## src/rtl/light_phase_scheduler.sv

```systemverilog
// Two-way intersection phase sequencer with per-direction BCD countdown displays.
// Define LIGHT_WINK_EN to build the idle-traffic wink (flash) mode and its idle counter.
module light_phase_scheduler #(
    parameter int GREEN_A_SEC = 30,
    parameter int GREEN_B_SEC = 30,
    parameter int ALL_RED_SEC = 3,
    parameter int IDLE_SEC    = 5
) (
    input  logic       Clk,
    input  logic       Rst,
    input  logic       Tick,
    input  logic       A_Traffic,
    input  logic       B_Traffic,
    input  logic       A,
    input  logic       B,
    input  logic       R,
    output logic       A_Light,
    output logic       B_Light,
    output logic [3:0] A_Time_L,
    output logic [3:0] A_Time_H,
    output logic [3:0] B_Time_L,
    output logic [3:0] B_Time_H,
    output logic [2:0] Phase
);
    typedef enum logic [2:0] {
        ALLRED_TO_A = 3'd0,
        GREEN_A     = 3'd1,
        ALLRED_TO_B = 3'd2,
        GREEN_B     = 3'd3,
        WINK        = 3'd4,
        MANUAL      = 3'd5
    } phase_t;

    localparam logic [6:0] GA_CNT = 7'(GREEN_A_SEC);
    localparam logic [6:0] GB_CNT = 7'(GREEN_B_SEC);
    localparam logic [6:0] AR_CNT = 7'(ALL_RED_SEC);
    localparam logic [7:0] GB_8   = 8'(GREEN_B_SEC);
    localparam logic [7:0] GA_8   = 8'(GREEN_A_SEC);
    localparam logic [7:0] AR_8   = 8'(ALL_RED_SEC);

    phase_t     state_reg;
    logic [6:0] count_reg;
    logic       blink_reg;
    logic       last_tick;
    logic       state_ok;
    logic       go_wink;
    logic       manual_req;
    logic       manual_exit;

    assign last_tick   = (count_reg <= 7'd1);
    assign manual_req  = (A | B) & ~R;
    assign manual_exit = R | ~(A | B);

`ifdef LIGHT_WINK_EN
    localparam logic [6:0] IDLE_CNT = 7'(IDLE_SEC);
    logic [5:0] idle_reg;
    logic [5:0] idle_next;

    assign state_ok  = (state_reg <= MANUAL);
    assign idle_next = (A_Traffic | B_Traffic) ? 6'd0 :
                       (idle_reg == 6'd63)     ? 6'd63 : idle_reg + 6'd1;
    assign go_wink   = ({1'b0, idle_reg} >= IDLE_CNT);

    // Outside the timed phases idle is held at zero, so every exit starts fresh.
    always_ff @(posedge Clk or negedge Rst) begin
        if (!Rst) begin
            idle_reg <= 6'd0;
        end else if (state_reg[2]) begin
            idle_reg <= 6'd0;
        end else if (Tick && !manual_req) begin
            idle_reg <= idle_next;
        end
    end
`else
    assign state_ok = (state_reg <= MANUAL) && (state_reg != WINK);
    assign go_wink  = 1'b0;
`endif

    always_ff @(posedge Clk or negedge Rst) begin
        if (!Rst) begin
            state_reg <= ALLRED_TO_A;
            count_reg <= AR_CNT;
            blink_reg <= 1'b0;
        end else if (!state_ok) begin
            state_reg <= ALLRED_TO_A;
            count_reg <= AR_CNT;
        end else if (state_reg == MANUAL) begin
            if (manual_exit) begin
                state_reg <= ALLRED_TO_A;
                count_reg <= AR_CNT;
            end
        end else if (manual_req) begin
            state_reg <= MANUAL;
        end else if (Tick) begin
            case (state_reg)
                ALLRED_TO_A: begin
                    if (last_tick) begin
                        state_reg <= GREEN_A;
                        count_reg <= GA_CNT;
                    end else begin
                        count_reg <= count_reg - 7'd1;
                    end
                end
                ALLRED_TO_B: begin
                    if (last_tick) begin
                        state_reg <= GREEN_B;
                        count_reg <= GB_CNT;
                    end else begin
                        count_reg <= count_reg - 7'd1;
                    end
                end
                GREEN_A: begin
                    if (!last_tick) begin
                        count_reg <= count_reg - 7'd1;
                    end else if (go_wink) begin
                        state_reg <= WINK;
                        blink_reg <= 1'b0;
                    end else if (A_Traffic && !B_Traffic) begin
                        count_reg <= GA_CNT;
                    end else begin
                        state_reg <= ALLRED_TO_B;
                        count_reg <= AR_CNT;
                    end
                end
                GREEN_B: begin
                    if (!last_tick) begin
                        count_reg <= count_reg - 7'd1;
                    end else if (go_wink) begin
                        state_reg <= WINK;
                        blink_reg <= 1'b0;
                    end else if (B_Traffic && !A_Traffic) begin
                        count_reg <= GB_CNT;
                    end else begin
                        state_reg <= ALLRED_TO_A;
                        count_reg <= AR_CNT;
                    end
                end
                WINK: begin
                    blink_reg <= ~blink_reg;
                    if (A_Traffic) begin
                        state_reg <= ALLRED_TO_A;
                        count_reg <= AR_CNT;
                    end else if (B_Traffic) begin
                        state_reg <= ALLRED_TO_B;
                        count_reg <= AR_CNT;
                    end
                end
                default: ;
            endcase
        end
    end

    logic [7:0] count_8;
    logic [7:0] a_val;
    logic [7:0] b_val;
    logic       blank;

    assign count_8 = {1'b0, count_reg};

    // Each display shows the seconds until that direction's light next changes.
    always_comb begin
        A_Light = 1'b0;
        B_Light = 1'b0;
        a_val   = count_8;
        b_val   = count_8;
        blank   = 1'b0;
        case (state_reg)
            ALLRED_TO_A: b_val = count_8 + GA_8 + AR_8;
            GREEN_A: begin
                A_Light = 1'b1;
                b_val   = count_8 + AR_8;
            end
            ALLRED_TO_B: a_val = count_8 + GB_8 + AR_8;
            GREEN_B: begin
                B_Light = 1'b1;
                a_val   = count_8 + AR_8;
            end
            WINK: begin
                A_Light = blink_reg;
                B_Light = blink_reg;
                blank   = 1'b1;
            end
            MANUAL: begin
                A_Light = A & ~B;
                B_Light = B & ~A;
                blank   = 1'b1;
            end
            default: blank = 1'b1;
        endcase
    end

    logic [1:0][7:0] disp_val;
    logic [1:0][3:0] digit_h;
    logic [1:0][3:0] digit_l;

    assign disp_val = {b_val, a_val};

    genvar gi;
    for (gi = 0; gi < 2; gi++) begin : g_bcd
        logic [7:0] sat;
        assign sat          = (disp_val[gi] > 8'd99) ? 8'd99 : disp_val[gi];
        assign digit_h[gi]  = blank ? 4'hF : 4'(sat / 8'd10);
        assign digit_l[gi]  = blank ? 4'hF : 4'(sat % 8'd10);
    end

    assign A_Time_H = digit_h[0];
    assign A_Time_L = digit_l[0];
    assign B_Time_H = digit_h[1];
    assign B_Time_L = digit_l[1];
    assign Phase    = state_reg;

endmodule

```

## config.mk

```make
export PLATFORM = asap7
export DESIGN_NAME = light_phase_scheduler
export DESIGN_NICKNAME = d
export VERILOG_FILES = /design/src/rtl/light_phase_scheduler.sv
export SDC_FILE = /design/constraint.sdc
export NUM_CORES = 1
export LEC_CHECK = 0
export BUFFER_PORTS_ARGS = -buffer_cell BUFx2_ASAP7_75t_R
export CORE_MARGIN = 2.5
export CORE_UTILIZATION = 55
export CORNER = WC
export CTS_BUF_LIST = BUFx4_ASAP7_75t_R
export CTS_CLUSTER_DIAMETER = 30
export DETAILED_ROUTE_END_ITERATION = 10
export PLACE_DENSITY = 0.78
export SETUP_SLACK_MARGIN = 15.0
export SLEW_MARGIN = 0
export SYNTH_ARGS = -nofsm -noshare
export SYNTH_HDL_FRONTEND = slang
export SYNTH_SLANG_ARGS = --single-unit
```

## constraint.sdc

```tcl
# times in ps, capacitances in fF
create_clock -name Clk -period 910 [get_ports Clk]
set_input_delay 227.5 -clock Clk [delete_from_list [all_inputs] [get_ports Clk]]
set_output_delay 227.5 -clock Clk [all_outputs]
set_load 2 [all_outputs]
```

## asap7_excerpts/config.mk

```make
# Some lines of asap7/config.mk
# The design's config.mk overrides what is set with ?=.
export DONT_USE_CELLS          = *x1p*_ASAP7* *xp*_ASAP7*
export DONT_USE_CELLS          += SDF* ICG*
export IO_PLACER_H             ?= M4
export IO_PLACER_V             ?= M5
export MIN_ROUTING_LAYER       ?= M2
export MIN_CLK_ROUTING_LAYER   ?= M4
export MAX_ROUTING_LAYER       ?= M7
```

## asap7_excerpts/tech.lef

```lef
# Some lines of asap7/lef/asap7_tech_1x_201209.lef
LAYER M1
  TYPE ROUTING ;
  DIRECTION VERTICAL ;
  PITCH 0.036 ;
  WIDTH 0.018 ;
END M1
LAYER M2
  TYPE ROUTING ;
  DIRECTION HORIZONTAL ;
  WIDTH 0.018 ;
  PITCH 0.045 0.036 ;
END M2
LAYER M3
  TYPE ROUTING ;
  DIRECTION VERTICAL ;
  PITCH 0.036 ;
  WIDTH 0.018 ;
END M3
LAYER M4
  TYPE ROUTING ;
  DIRECTION HORIZONTAL ;
  PITCH 0.048 ;
  WIDTH 0.024 ;
END M4
LAYER M5
  TYPE ROUTING ;
  DIRECTION VERTICAL ;
  PITCH 0.048 ;
  WIDTH 0.024 ;
END M5
LAYER M6
  TYPE ROUTING ;
  DIRECTION HORIZONTAL ;
  PITCH 0.064 ;
  WIDTH 0.032 ;
END M6
LAYER M7
  TYPE ROUTING ;
  DIRECTION VERTICAL ;
  PITCH 0.064 ;
  WIDTH 0.032 ;
  TYPE ROUTING ;
  DIRECTION VERTICAL ;
END M7
# Some lines of asap7/lef/asap7sc7p5t_28_R_1x_220121a.lef
SITE asap7sc7p5t
  CLASS CORE ;
  SIZE 0.054 BY 0.270 ;
END asap7sc7p5t
```

## asap7_excerpts/setRC.tcl

```tcl
# Some lines of asap7/setRC.tcl
# Resistance in kohm and capacitance in fF, per um of wire. Final timing uses extracted values instead.
set_layer_rc -layer M2 -resistance 4.62311E-02 -capacitance 1.84542E-01
set_layer_rc -layer M3 -resistance 3.63251E-02 -capacitance 1.53955E-01
set_layer_rc -layer M4 -resistance 2.03083E-02 -capacitance 1.89434E-01
set_layer_rc -layer M5 -resistance 1.93005E-02 -capacitance 1.71593E-01
set_layer_rc -layer M6 -resistance 1.18619E-02 -capacitance 1.76146E-01
set_layer_rc -layer M7 -resistance 1.25311E-02 -capacitance 1.47030E-01
set_wire_rc -signal -resistance 3.23151E-02 -capacitance 1.73323E-01
set_wire_rc -clock -resistance 5.13971E-02 -capacitance 1.44549E-01
```

## asap7_excerpts/cells.lib

```liberty
/* An excerpt, not the whole library; the values are those that the flow read. Cells: for some kinds
   of gate, the type with the most instances after synthesis (run 1). It also covers part of the
   worst setup path after synthesis (run 1). Some of that path's arcs have their delay table, with
   only the index points near the path's slews and loads. Of an arc's conditions, only those that
   set its delay on the path are kept. Further tables are examples, with their first few index
   points only. Units and nominal conditions, the same in each file, are given once. Other cells,
   attributes and tables are omitted. */
/* asap7/lib/NLDM/asap7sc7p5t_AO_RVT_SS_nldm_211120.lib.gz */
library (asap7sc7p5t_AO_RVT_SS_nldm_211120) {
  delay_model : table_lookup;
  capacitive_load_unit (1,ff);
  leakage_power_unit : "1pW";
  time_unit : "1ps";
  voltage_unit : "1V";
  nom_temperature : 100;
  nom_voltage : 0.63;
  operating_conditions (PVT_0P63V_100C) {
    process : 1;
    temperature : 100;
    voltage : 0.63;
  }
  power_lut_template (power_template_7x7_x1) {
    variable_1 : input_transition_time;
    variable_2 : total_output_net_capacitance;
  }
  cell (AO21x1_ASAP7_75t_R) {
    area : 0.08748;
    leakage_power () {
      value : 1595.57;
    }
    pin (Y) {
      direction : output;
      function : "(A1 * A2) + (B)";
      internal_power () {
        related_pin : "B";
        when : "(!A1 * !A2)";
        rise_power (power_template_7x7_x1) {
          index_1 ("5, 10");
          index_2 ("0.72, 1.44, 2.88");
          values ( \
            "0.0825674, 0.085276, 0.087346", \
            "0.0801757, 0.0829891, 0.0852547" \
          );
        }
      }
    }
    pin (A1) {
      direction : input;
      capacitance : 0.514506;
    }
    pin (A2) {
      direction : input;
      capacitance : 0.528252;
    }
    pin (B) {
      direction : input;
      capacitance : 0.529141;
    }
  }
}
/* asap7/lib/NLDM/asap7sc7p5t_INVBUF_RVT_SS_nldm_220122.lib.gz */
library (asap7sc7p5t_INVBUF_RVT_SS_nldm_211120) {
  lu_table_template (delay_template_7x7_x1) {
    variable_1 : input_net_transition;
    variable_2 : total_output_net_capacitance;
  }
  cell (BUFx6f_ASAP7_75t_R) {
    area : 0.1458;
    pin (Y) {
      direction : output;
      function : "A";
      timing () {
        related_pin : "A";
        timing_sense : positive_unate;
        timing_type : combinational;
        cell_fall (delay_template_7x7_x1) {
          index_1 ("40, 80");
          index_2 ("2.88, 5.76, 11.52");
          values ( \
            "35.6888, 39.0962, 44.7122", \
            "45.8207, 49.4843, 55.4354" \
          );
        }
      }
    }
    pin (A) {
      direction : input;
      capacitance : 1.11924;
    }
  }
}
/* asap7/lib/NLDM/asap7sc7p5t_OA_RVT_SS_nldm_211120.lib.gz */
library (asap7sc7p5t_OA_RVT_SS_nldm_211120) {
  lu_table_template (delay_template_7x7_x1) {
    variable_1 : input_net_transition;
    variable_2 : total_output_net_capacitance;
  }
  cell (OA22x2_ASAP7_75t_R) {
    area : 0.1458;
    pin (Y) {
      direction : output;
      function : "(A1 * B1) + (A1 * B2) + (A2 * B1) + (A2 * B2)";
      timing () {
        related_pin : "B2";
        timing_sense : positive_unate;
        timing_type : combinational;
        when : "(A1 * !A2 * !B1)";
        cell_fall (delay_template_7x7_x1) {
          index_1 ("5, 10, 20, 40");
          index_2 ("1.44, 2.88");
          values ( \
            "39.5447, 45.1788", \
            "40.8698, 46.5044", \
            "43.7361, 49.3645", \
            "50.3226, 55.7934" \
          );
        }
      }
    }
    pin (A1) {
      direction : input;
      capacitance : 0.505509;
    }
    pin (A2) {
      direction : input;
      capacitance : 0.543659;
    }
    pin (B1) {
      direction : input;
      capacitance : 0.46075;
    }
    pin (B2) {
      direction : input;
      capacitance : 0.51334;
    }
  }
}
/* asap7/lib/NLDM/asap7sc7p5t_SIMPLE_RVT_SS_nldm_211120.lib.gz */
library (asap7sc7p5t_SIMPLE_RVT_SS_nldm_211120) {
  lu_table_template (delay_template_7x7_x1) {
    variable_1 : input_net_transition;
    variable_2 : total_output_net_capacitance;
  }
  power_lut_template (power_template_7x7_x1) {
    variable_1 : input_transition_time;
    variable_2 : total_output_net_capacitance;
  }
  cell (AND3x1_ASAP7_75t_R) {
    area : 0.08748;
    leakage_power () {
      value : 1507.8;
    }
    pin (Y) {
      direction : output;
      function : "(A * B * C)";
    }
    pin (A) {
      direction : input;
      capacitance : 0.548668;
    }
    pin (B) {
      direction : input;
      capacitance : 0.511133;
    }
    pin (C) {
      direction : input;
      capacitance : 0.510343;
    }
  }
  cell (NAND2x1_ASAP7_75t_R) {
    area : 0.08748;
    leakage_power () {
      value : 1019.9;
    }
    pin (Y) {
      direction : output;
      function : "(!A) + (!B)";
    }
    pin (A) {
      direction : input;
      capacitance : 0.924899;
    }
    pin (B) {
      direction : input;
      capacitance : 0.924444;
    }
  }
  cell (NOR2x1_ASAP7_75t_R) {
    area : 0.08748;
    leakage_power () {
      value : 1352.53;
    }
    pin (Y) {
      direction : output;
      function : "(!A * !B)";
      timing () {
        related_pin : "B";
        timing_sense : negative_unate;
        timing_type : combinational;
        cell_fall (delay_template_7x7_x1) {
          index_1 ("40, 80, 160");
          index_2 ("1.44, 2.88, 5.76");
          values ( \
            "25.8017, 33.9297, 48.0459", \
            "35.2207, 46.3748, 63.4005", \
            "48.4326, 64.1508, 87.6635" \
          );
        }
      }
    }
    pin (A) {
      direction : input;
      capacitance : 0.940205;
    }
    pin (B) {
      direction : input;
      capacitance : 0.955654;
    }
  }
  cell (OR3x1_ASAP7_75t_R) {
    area : 0.08748;
    leakage_power () {
      value : 1201.74;
    }
    pin (Y) {
      direction : output;
      function : "(A) + (B) + (C)";
      timing () {
        related_pin : "B";
        timing_sense : positive_unate;
        timing_type : combinational;
        cell_fall (delay_template_7x7_x1) {
          index_1 ("10, 20");
          index_2 ("0.72, 1.44");
          values ( \
            "43.5176, 49.032", \
            "45.6194, 51.1394" \
          );
        }
      }
      internal_power () {
        related_pin : "C";
        rise_power (power_template_7x7_x1) {
          index_1 ("5, 10, 20");
          index_2 ("0.72, 1.44");
          values ( \
            "0.078748, 0.0815725", \
            "0.077174, 0.0799994", \
            "0.0733139, 0.0756921" \
          );
        }
      }
    }
    pin (A) {
      direction : input;
      capacitance : 0.549179;
    }
    pin (B) {
      direction : input;
      capacitance : 0.510903;
    }
    pin (C) {
      direction : input;
      capacitance : 0.511424;
    }
  }
}
```

# The excerpt's cells in the synthesized netlist (run 1)
[synth_cell_usage]
columns = ["cell", "count", "total_area_um2"]
rows = [
  ["OR3x1", 29, 2.537],
  ["AO21x1", 28, 2.449],
  ["NAND2x1", 20, 1.750],
  ["AND3x1", 19, 1.662],
  ["NOR2x1", 14, 1.225],
  ["BUFx6f", 1, 0.146],
  ["OA22x2", 1, 0.146],
  ["types not in the excerpt (28)", 157, 19.814],
  ["total", 269, 29.729],
]

# Cell delays on the worst setup path before layout (run 1)
# Ideal clock, no wire load.
[synth_path_start]
kind = "reg2out"
launch_clock_arrival_ps = 0.0
[synth_arcs]
columns = ["cell", "pins", "edges", "input_transition_ps", "fanout", "load_fF", "arc_delay_ps"]
rows = [
  ["DFFASRHQNx1", "CLK->QN", "rise->fall", 0.0, 2, 1.59, 89.3],
  ["BUFx6f", "A->Y", "fall->fall", 46.4, 10, 7.65, 42.6],
  ["OR3x1", "C->Y", "fall->fall", 21.0, 2, 1.02, 48.8],
  ["OA21x2", "A1->Y", "fall->fall", 22.8, 4, 2.78, 45.5],
  ["AOI211x1", "C->Y", "fall->rise", 24.5, 8, 6.06, 74.5],
  ["NOR2x1", "B->Y", "rise->fall", 140.4, 7, 3.58, 65.1],
  ["AO21x1", "A2->Y", "fall->fall", 68.1, 1, 0.53, 42.7],
  ["AO21x1", "B->Y", "fall->fall", 16.7, 4, 2.15, 42.7],
  ["AOI211x1", "A1->Y", "fall->rise", 28.9, 3, 2.64, 43.3],
  ["XNOR2x2", "B->Y", "rise->fall", 70.8, 2, 1.02, 65.7],
  ["OR3x1", "B->Y", "fall->fall", 17.5, 1, 0.51, 43.5],
  ["OA22x2", "B2->Y", "fall->fall", 17.6, 1, 2.00, 45.2],
]
[synth_path_end]
t_arrival_ps = 648.9
t_required_ps = 682.5
setup_slack_ps = 33.6

==> impl_metrics.tcl, run 1 <==
set metrics [dict create \
    netlist_instances 269 \
    rsz0062_at_grt "true" \
    dieHeight_um 12.4 \
    avgSynthCellArea_um2 0.111 \
    grt_use_total 0.0512 \
    crit_arrival_ps 732 \
    nFillCells 280 \
    wire_per_inst_um 1.66 \
    yosysTopAreaCell "DFFASRHQNx1" \
    crit_path_start_kind "flop" \
    synth_flop_cell "DFFASRHQNx1" \
    setup_ws_ps -49.5 \
    drv_cap 0 \
    ir_worst_vdd_mv 1.77 \
    drtAntennaViolNets 0 \
    wl_m2_um 236 \
    fp.dieW_um 12.4 \
    overflow 0 \
    reg2reg_slack_ps 405 \
    regToRegEndpoint "count_reg[5]" \
    path_max_fanout 5 \
    setup_viol 8 \
    wl_um 650 \
    routed_via_density 6.97 \
    htreeDepth 1 \
    crit_start "count_reg[0]" \
    num-nets-final 350 \
    synthTopCellsByArea "DFFASRHQNx1, OR3x1, AO21x1" \
    wl_m3_um 346 \
    portBuffers 28 \
    insertion_delay_ps 67 \
    wl_m4_um 57 \
    synth_top_cell_area_share 0.128 \
    cts-root-buf "BUFx4" \
    final_common_cell "BUFx2" \
    drtPass1Iterations 4 \
    numCtsBuffers 3 \
    drt_iter0_markers 83 \
    endpoint "A_Time_L[2]" \
    min_path_type "reg -> reg" \
    grt_pass1_vias 2493 \
    largest_reg_flops 7 \
    gp_congestion 0.554 \
    layout.cells.non_filler 392 \
    synthesis.area_um2 29.7 \
    ys_types 35 \
    initial_core_util 0.581 \
    synthArstFlopShare 1.00 \
    slew_violations 0 \
    fin_crit_sh 1.05 \
    worstRegToRegCells 9 \
    drc 0 \
    diodes 0 \
    fmax_mhz 1040 \
    cts_tree "built" \
    grt_pass1_wl_um 1070 \
    finalSetupTns_ps -236 \
    ys_warn_count 1 \
    clk_pin_slew_ps 21 \
    finalHoldViolCount 0 \
    die_area_um2 153 \
    violations "negative setup slack" \
    cts_sinks 10 \
    cp_data_required_time_ps 683 \
    powerDensity_mw_per_mm2 8000 \
    outcome "complete, but fails checks" \
    cts_buffer_depth 2 \
    drive_gt1_frac 0.421 \
    io_pins 29 \
    grt_max_degree 17 \
    worst_pin_slew_ps 103 \
    preCtsSetupSlack_ps 5.37 \
    p_leak_nw 424 \
    final_util 0.717 \
    synth_seq_cells 10 \
    dp_hpwl_um 534 \
    mostFrequentLayoutCells "BUFx2, OR3x1, AO21x1" \
    worst_setup_path_end_kind "primary output" \
    max_slew_margin 0.679 \
    yosysSeqAreaShare 0.128 \
    clock-skew-final_ps 2.14 \
    vias 2734 \
    core_area_um2 51.2 \
    critPathKind "reg -> out" \
    rr_startpoint "Phase[0]" \
    syn_to_final_growth_pct 23.4 \
    dp.cells 366 \
    holdWs_ps 133 \
    fin_crit_ps 959 \
    rows 26 \
]
-- how the worst min path moves through the flow --
stage | slack, ps | end | start | cells past startpoint
global route | 140 | count_reg[6] | count_reg[6] | 2
finish | 133 | count_reg[6] | count_reg[6] | 2
global placement | 132 | count_reg[6] | count_reg[6] | 2
CTS | 134 | count_reg[6] | count_reg[6] | 2
detailed placement | 134 | count_reg[6] | count_reg[6] | 2
floorplan | 115 | count_reg[4] | count_reg[4] | 2
-- Yosys cell counts, types with 9 or more instances --
master and number:
OAI21x1 10, XNOR2x2 13, OA21x2 9, AND2x2 18
AND3x1 19, NOR2x1 14, OR3x1 29, NAND2x1 20
AO21x1 28, INVx1 13, DFFASRHQNx1 10, BUFx2 12
-- metal layers --
metal | part of all wire | track usage
M7 | 0 | 0
M6 | 0 | 0
M5 | 0.014 | 0.00833
M4 | 0.088 | 0.0116
M3 | 0.53 | 0.116
M2 | 0.36 | 0.107
-- logic make-up (layout without fill, tap and decap cells) --
kind of cell,count (synthesis),after routing,synth area share
AND/OR/NAND/NOR,127,127,0.391
flip-flops,10,10,0.128
AO/OA/AOI/OAI,78,78,0.298
other,1,10,0.00147
buffers and inverters,32,94,0.0706
XOR/XNOR,19,19,0.103
adder cells (fa/ha/maj),2,2,0.00883
-- per-stage QoR --
step	power, mW	instance area, um^2
4_1_cts	0.290	36.5
5_1_grt	0.307	36.7
3_5_place_dp	0.258	34.2
3_3_place_gp	0.256	34.2
6_report	0.294	36.7
2_1_floorplan	0.217	30.1
-- final cells by class --
cell class	count	area, um^2	area share
multi-input cells	226	23.8	0.650
repair buffers	77	6.17	0.168
flip-flops and latches	10	3.79	0.103
well taps	52	1.52	0.0413
inverters	14	0.642	0.0175
tie cells	10	0.437	0.0119
clock buffers	3	0.306	0.00834
-- report_power, final --
group | total, mW | switching, mW | internal [mW]
sequential | 0.0187 | 0.00396 | 0.0147
combinational | 0.267 | 0.127 | 0.140
clock | 0.00766 | 0.00304 | 0.00461
-- what timing repair did --
action                                  in CTS  in global routing
pin swaps                                   34                 10
gates resized for setup                     21                  1
setup buffers                               20                  3
hold buffers                                 0                  0
endpoints found under the setup margin       8                  9
-- worst max-delay path: stages, from the launching register on --
cell and delay [ps]:
DFFASRHQNx1 110, OR5x1 99, AND4x1 35, OR3x1 57, NAND2x1 44, AOI22x1 34, MAJx2 57, AOI211x1 43
XNOR2x2 68, OR3x1 45, OA22x2 42, BUFx6f 27
(Power assumes the default switching activity.)
==> inputs of run 2 (changes only) <==
==> constraint.sdc (replaced) <==
# times in ps, capacitances in fF
create_clock -name Clk -period 910 [get_ports Clk]
set_input_delay 182 -clock Clk [delete_from_list [all_inputs] [get_ports Clk]]
set_output_delay 182 -clock Clk [all_outputs]
set_load 2 [all_outputs]
==> run 2 against run 1 <==
Against the previous run: the run still ends with negative setup slack unresolved; non-clock buffer count fell by 3; sequential cell count did not move; total power fell by 0.89%; count of clock-buffer cells in the layout did not move; utilization fell by 0.20 points; clock power rose by 2%; global-route usage rose by 0.077 points; register-to-register slack improved by 28 ps; combinational power barely moved; die area did not move; first-iteration DRC count rose by 39%.
==> impl_metrics.tcl, run 2 (synthesized netlist as in run 1, its figures left out) <==
set metrics [dict create \
    max_slew_margin 0.680 \
    initial_core_util 0.581 \
    switching_share 0.460 \
    fmax_mhz 1090 \
    cts-root-buf "BUFx4" \
    die_area_um2 153 \
    layout.cells.non_filler 389 \
    largest_reg_flops 7 \
    postLayoutCellArea_um2 36.6 \
    clk_pin_slew_ps 21 \
    io_pins 29 \
    drv_cap 0 \
    setup_viol 2 \
    switchingPower_uw 134 \
    pwr-share-comb 0.907 \
    drive_gt1_frac 0.421 \
    clock-skew-final_ps 2.39 \
    drc 0 \
    violations "negative setup slack" \
    final_common_cell "BUFx2" \
    dp.cells 359 \
    setup_ws_ps -6.83 \
    p_int_uw 157 \
    crit_buf_inv 3 \
    cts_sinks 10 \
    cts_buffer_depth 2 \
    htreeDepth 1 \
    fp.dieW_um 12.4 \
    worst_pin_slew_ps 102 \
    ir_worst_vdd_mv 1.85 \
    critPathKind "reg -> out" \
    crit_path_start_kind "flop" \
    gp_congestion 0.554 \
    syn_to_final_growth_pct 23.1 \
    path_delay_family "simple AND/OR/NAND/NOR gates" \
    routed_via_density 7.08 \
    min_path_type "in -> async" \
    cts-hold-fix-buffers 0 \
    dieHeight_um 12.4 \
    drtPass1Iterations 3 \
    grt_pass1_vias 2422 \
    cp_data_required_time_ps 728 \
    dp_hpwl_um 538 \
    crit_path_cell_trace "OR5x1, BUFx3, AOI211x1, BUFx3, NOR2x1, OA21x2, MAJx2, AOI211x1, XNOR2x2, OR3x1, OA22x2, BUFx6f" \
    rows 26 \
    path_max_fanout 5 \
    p_leak_nw 424 \
    fin_crit_ps 917 \
    drtAntennaViolNets 0 \
    power.total_uw 291 \
    numCtsBuffers 3 \
    outcome "complete, but fails checks" \
    critPathSlowestCell "DFFASRHQNx1" \
    cp_slowest_stage_delay_ps 110 \
    core_area_um2 51.2 \
    preCtsSetupSlack_ps 35.4 \
    wire_per_inst_um 1.73 \
    finalSetupTns_ps -10.1 \
    num-nets-final 347 \
    power_frac_clock 0.027 \
    slew_violations 0 \
    dpl_cell_area_um2 33.6 \
    finalHoldViolCount 0 \
    powerDensity_mw_per_mm2 7950 \
    mostFrequentLayoutCells "BUFx2, AO21x1, OR3x1" \
    rsz0062_at_grt "true" \
    wl_um 673 \
    overflow 0 \
    portBuffers 28 \
    grt_use_total 0.0519 \
    grt_max_degree 15 \
    drt_iter0_markers 115 \
    worst_setup_path_end_kind "primary output" \
    wl_m2_um 245 \
    wl_m4_um 55 \
    fin_crit_sh 1.01 \
    seqPwrFrac 0.066 \
    grt_pass1_wl_um 1080 \
    crit_arrival_ps 735 \
    insertion_delay_ps 68 \
    cts_tree "built" \
    diodes 0 \
    vias 2753 \
    wl_m3_um 357 \
]
==> run 2: cell type report <==
class	instances	area, um^2
Multi-Input combinational cell	226	24.0
Clock buffer	3	0.306
Tie cell	10	0.437
Timing Repair Buffer	74	5.95
Inverter	14	0.642
Tap cell	52	1.52
Fill cell	290	14.6
Sequential cell	10	3.79
==> run 2: what timing repair did <==
item	in CTS	in global routing
gates resized for setup	11	10
endpoints found under the setup margin	8	8
pin swaps	23	21
setup buffers	18	9
gates cloned	0	0
==> run 2: final timing paths <==
path	startpoint	slack [ps]	cells after the start	to
hold / removal	Rst	115	1	Phase[0]
max in group asynchronous	Rst	746	1	count_reg[1]
hold reg to reg	count_reg[6]	132	2	count_reg[6]
setup reg to reg	Phase[1]	433	8	count_reg[5]
min in group Clk	count_reg[6]	132	2	count_reg[6]
setup / recovery	count_reg[0]	-7	12	A_Time_L[2]
==> run 2: power by group through the flow <==
stage	registers (mW)	clock network, mW	logic (mW)
after floorplan	0.0168	0	0.200
after global placement	0.0197	0	0.233
after detailed placement	0.0200	0	0.235
after CTS	0.0190	0.00799	0.251
after global routing	0.0195	0.00835	0.276
final	0.0192	0.00784	0.264
==> run 2: per-stage QoR <==
step / hold WS (ps) / util
after floorplan: 115 / -
after global routing: 114 / 0.715
after CTS: 115 / 0.698
after detailed placement: 132 / 0.657
after global placement: 133 / 0.657
final: 115 / 0.715
==> run 2: metal layers <==
layer	track usage	part of all wire
M4	0.0118	0.082
M3	0.116	0.53
M5	0.0126	0.022
M2	0.107	0.36
M6	0	0
M7	0	0
==> inputs of run 3 (changes only) <==
--- a/config.mk
+++ b/config.mk
@@ -5,14 +5,15 @@
 export SDC_FILE = /design/constraint.sdc
 export NUM_CORES = 1
 export LEC_CHECK = 0
+export ABC_CLOCK_PERIOD_IN_PS = 910
 export BUFFER_PORTS_ARGS = -buffer_cell BUFx2_ASAP7_75t_R
 export CORE_MARGIN = 2.5
-export CORE_UTILIZATION = 55
+export CORE_UTILIZATION = 50
 export CORNER = WC
 export CTS_BUF_LIST = BUFx4_ASAP7_75t_R
 export CTS_CLUSTER_DIAMETER = 30
 export DETAILED_ROUTE_END_ITERATION = 10
-export PLACE_DENSITY = 0.78
+export PLACE_DENSITY = 0.72
 export SETUP_SLACK_MARGIN = 15.0
 export SLEW_MARGIN = 0
 export SYNTH_ARGS = -nofsm -noshare
==> run 3 against run 2 <==
Against the previous run: the flow still finishes with violations (negative setup slack); count of clock-buffer cells in the layout stayed put; design area is 4.2% higher; total power is 4.6% higher; sequential share of layout area is 0.42 points lower; clock power is 11% higher; non-clock buffer count is 16 higher; global-route usage is 0.19 points lower; register-to-register slack worse by 39 ps; sequential cell count stayed put; clock skew is 0.82 ps higher; combinational power is 5% higher; largest power group unchanged; highest routed layer unchanged.
==> impl_metrics.tcl, run 3 (synthesized netlist as in run 1, its figures left out) <==
set metrics [dict create \
    path_delay_family "simple AND/OR/NAND/NOR gates" \
    wl_m2_um 257 \
    clock-skew-final_ps 3.22 \
    violations "negative setup slack" \
    reg2reg_slack_ps 395 \
    htreeDepth 1 \
    fmax_mhz 1090 \
    p_int_uw 166 \
    seqPwrFrac 0.064 \
    worst_pin_slew_ps 99.4 \
    powerDensity_mw_per_mm2 7980 \
    num-nets-final 363 \
    setup_ws_ps -8.41 \
    finalHoldViolCount 0 \
    core_area_um2 55.9 \
    grt_pass1_vias 2548 \
    outcome "complete, but fails checks" \
    insertion_delay_ps 69 \
    vias 2838 \
    ir_worst_vdd_mv 1.84 \
    grt_pass1_wl_um 1130 \
    clk_pin_slew_ps 25 \
    initial_core_util 0.532 \
    worstRegToRegCells 9 \
    drtAntennaViolNets 0 \
    syn_to_final_growth_pct 28.3 \
    path_max_fanout 5 \
    die_area_um2 162 \
    numCtsBuffers 3 \
    p_leak_nw 455 \
    gp_congestion 0.568 \
    routed_via_density 6.96 \
    slew_violations 0 \
    io_pins 29 \
    rr_startpoint "Phase[1]" \
    wire_per_inst_um 1.71 \
    wl_m4_um 57 \
    cts_tree "built" \
    critPathSlowestCell "DFFASRHQNx1" \
    cts-hold-fix-buffers 0 \
    fp.dieW_um 12.7 \
    grt_use_total 0.0500 \
    overflow 0 \
    wl_m3_um 363 \
    cts_buffer_depth 2 \
    finalSetupTns_ps -10.1 \
    fin_crit_sh 1.01 \
    drv_cap 0 \
    power_frac_clock 0.029 \
    dieHeight_um 12.7 \
    rows 27 \
    largest_reg_flops 7 \
    min_path_type "in -> async" \
    portBuffers 28 \
    switching_share 0.452 \
    grt_max_degree 14 \
    drc 0 \
    worst_setup_path_end_kind "primary output" \
    mostFrequentLayoutCells "BUFx2, OR3x1, AO21x1" \
    dp_hpwl_um 537 \
    wl_um 699 \
    diodes 0 \
    cp_slowest_stage_delay_ps 116 \
    holdWs_ps 114 \
    rsz0062_at_grt "true" \
    drt_iter0_markers 64 \
    power.total_uw 304 \
    pwr-share-comb 0.907 \
    max_slew_margin 0.689 \
    crit_path_start_kind "flop" \
    drtPass1Iterations 3 \
    nFillCells 330 \
    crit_path_cell_trace "OR5x1, AND3x2, OA31x2, OR2x2, OA21x2, MAJx2, AOI211x1, XNOR2x2, OR3x1, OA22x2, BUFx6f" \
    cp_data_required_time_ps 728 \
    setup_viol 2 \
    cts-root-buf "BUFx4" \
    regToRegEndpoint "count_reg[5]" \
    crit_arrival_ps 736 \
    fin_crit_ps 918 \
    preCtsSetupSlack_ps 33.4 \
    critPathKind "reg -> out" \
    crit_buf_inv 1 \
    drive_gt1_frac 0.458 \
    switchingPower_uw 138 \
    cts_sinks 10 \
    final_common_cell "BUFx2" \
]
==> run 3: how the worst max path moves through the flow <==
stage | slack [ps] | depth (start not counted) | startpoint | endpoint
floorplan | 79 | 11 | count_reg[4] | A_Time_L[2]
global placement | 42 | 11 | count_reg[1] | A_Time_L[2]
detailed placement | 33 | 11 | count_reg[1] | A_Time_L[2]
CTS | -4 | 11 | count_reg[1] | A_Time_L[2]
global route | -30 | 12 | count_reg[1] | A_Time_L[2]
finish | -8 | 11 | count_reg[1] | A_Time_L[2]
==> run 3: per-layer routing <==
layer | track usage | share of wire | vias up
M1 | - | - | 1134
M2 | 0.108 | 0.37 | 1520
M3 | 0.111 | 0.52 | 159
M4 | 0.00802 | 0.082 | 25
M5 | 0.0112 | 0.029 | 0
M6 | 0 | 0 | 0
M7 | 0 | 0 | -
==> run 3: worst reg2reg max path, stage by stage (launching register included) <==
cell and delay [ps]:
DFFASRHQNx1 102, BUFx6f 40, BUFx3 30, BUFx2 41, AND2x2 43, AOI21x1 32
AO21x1 63, AND4x1 70, XNOR2x2 42, AND2x2 28
==> run 3: layout make-up <==
cell class / count / area (um^2) / share of cell area
clock buffer: 3 / 0.306 / 0.00803
inverter: 14 / 0.642 / 0.0168
timing repair buffer: 90 / 7.25 / 0.190
sequential: 10 / 3.79 / 0.0994
tie: 10 / 0.437 / 0.0115
tap: 54 / 1.57 / 0.0413
multi-input combinational: 226 / 24.1 / 0.631
clock inverter: 1 / 0.0583 / 0.00153
==> run 3: power groups by stage <==
stage | Combinational, mW | Clock, mW | Sequential, mW
2_1_floorplan | 0.200 | 0 | 0.0168
3_3_place_gp | 0.232 | 0 | 0.0213
3_5_place_dp | 0.234 | 0 | 0.0215
4_1_cts | 0.269 | 0.00873 | 0.0195
5_1_grt | 0.289 | 0.00906 | 0.0199
6_report | 0.276 | 0.00872 | 0.0195
==> run 3: metrics by stage <==
step	area (um^2)	cells	utilization
after CTS	37.6	402	0.673
after detailed placement	33.9	364	0.606
after floorplan	30.1	278	-
after global routing	38.1	408	0.682
final	38.1	408	0.682
after global placement	33.9	364	0.606
==> run 3: repair_timing <==
| item | CTS | global route |
|---|---|---|
| endpoints found under the setup margin | 8 | 8 |
| pin swaps | 34 | 12 |
| setup buffers | 34 | 6 |
| gates resized for setup | 24 | 2 |
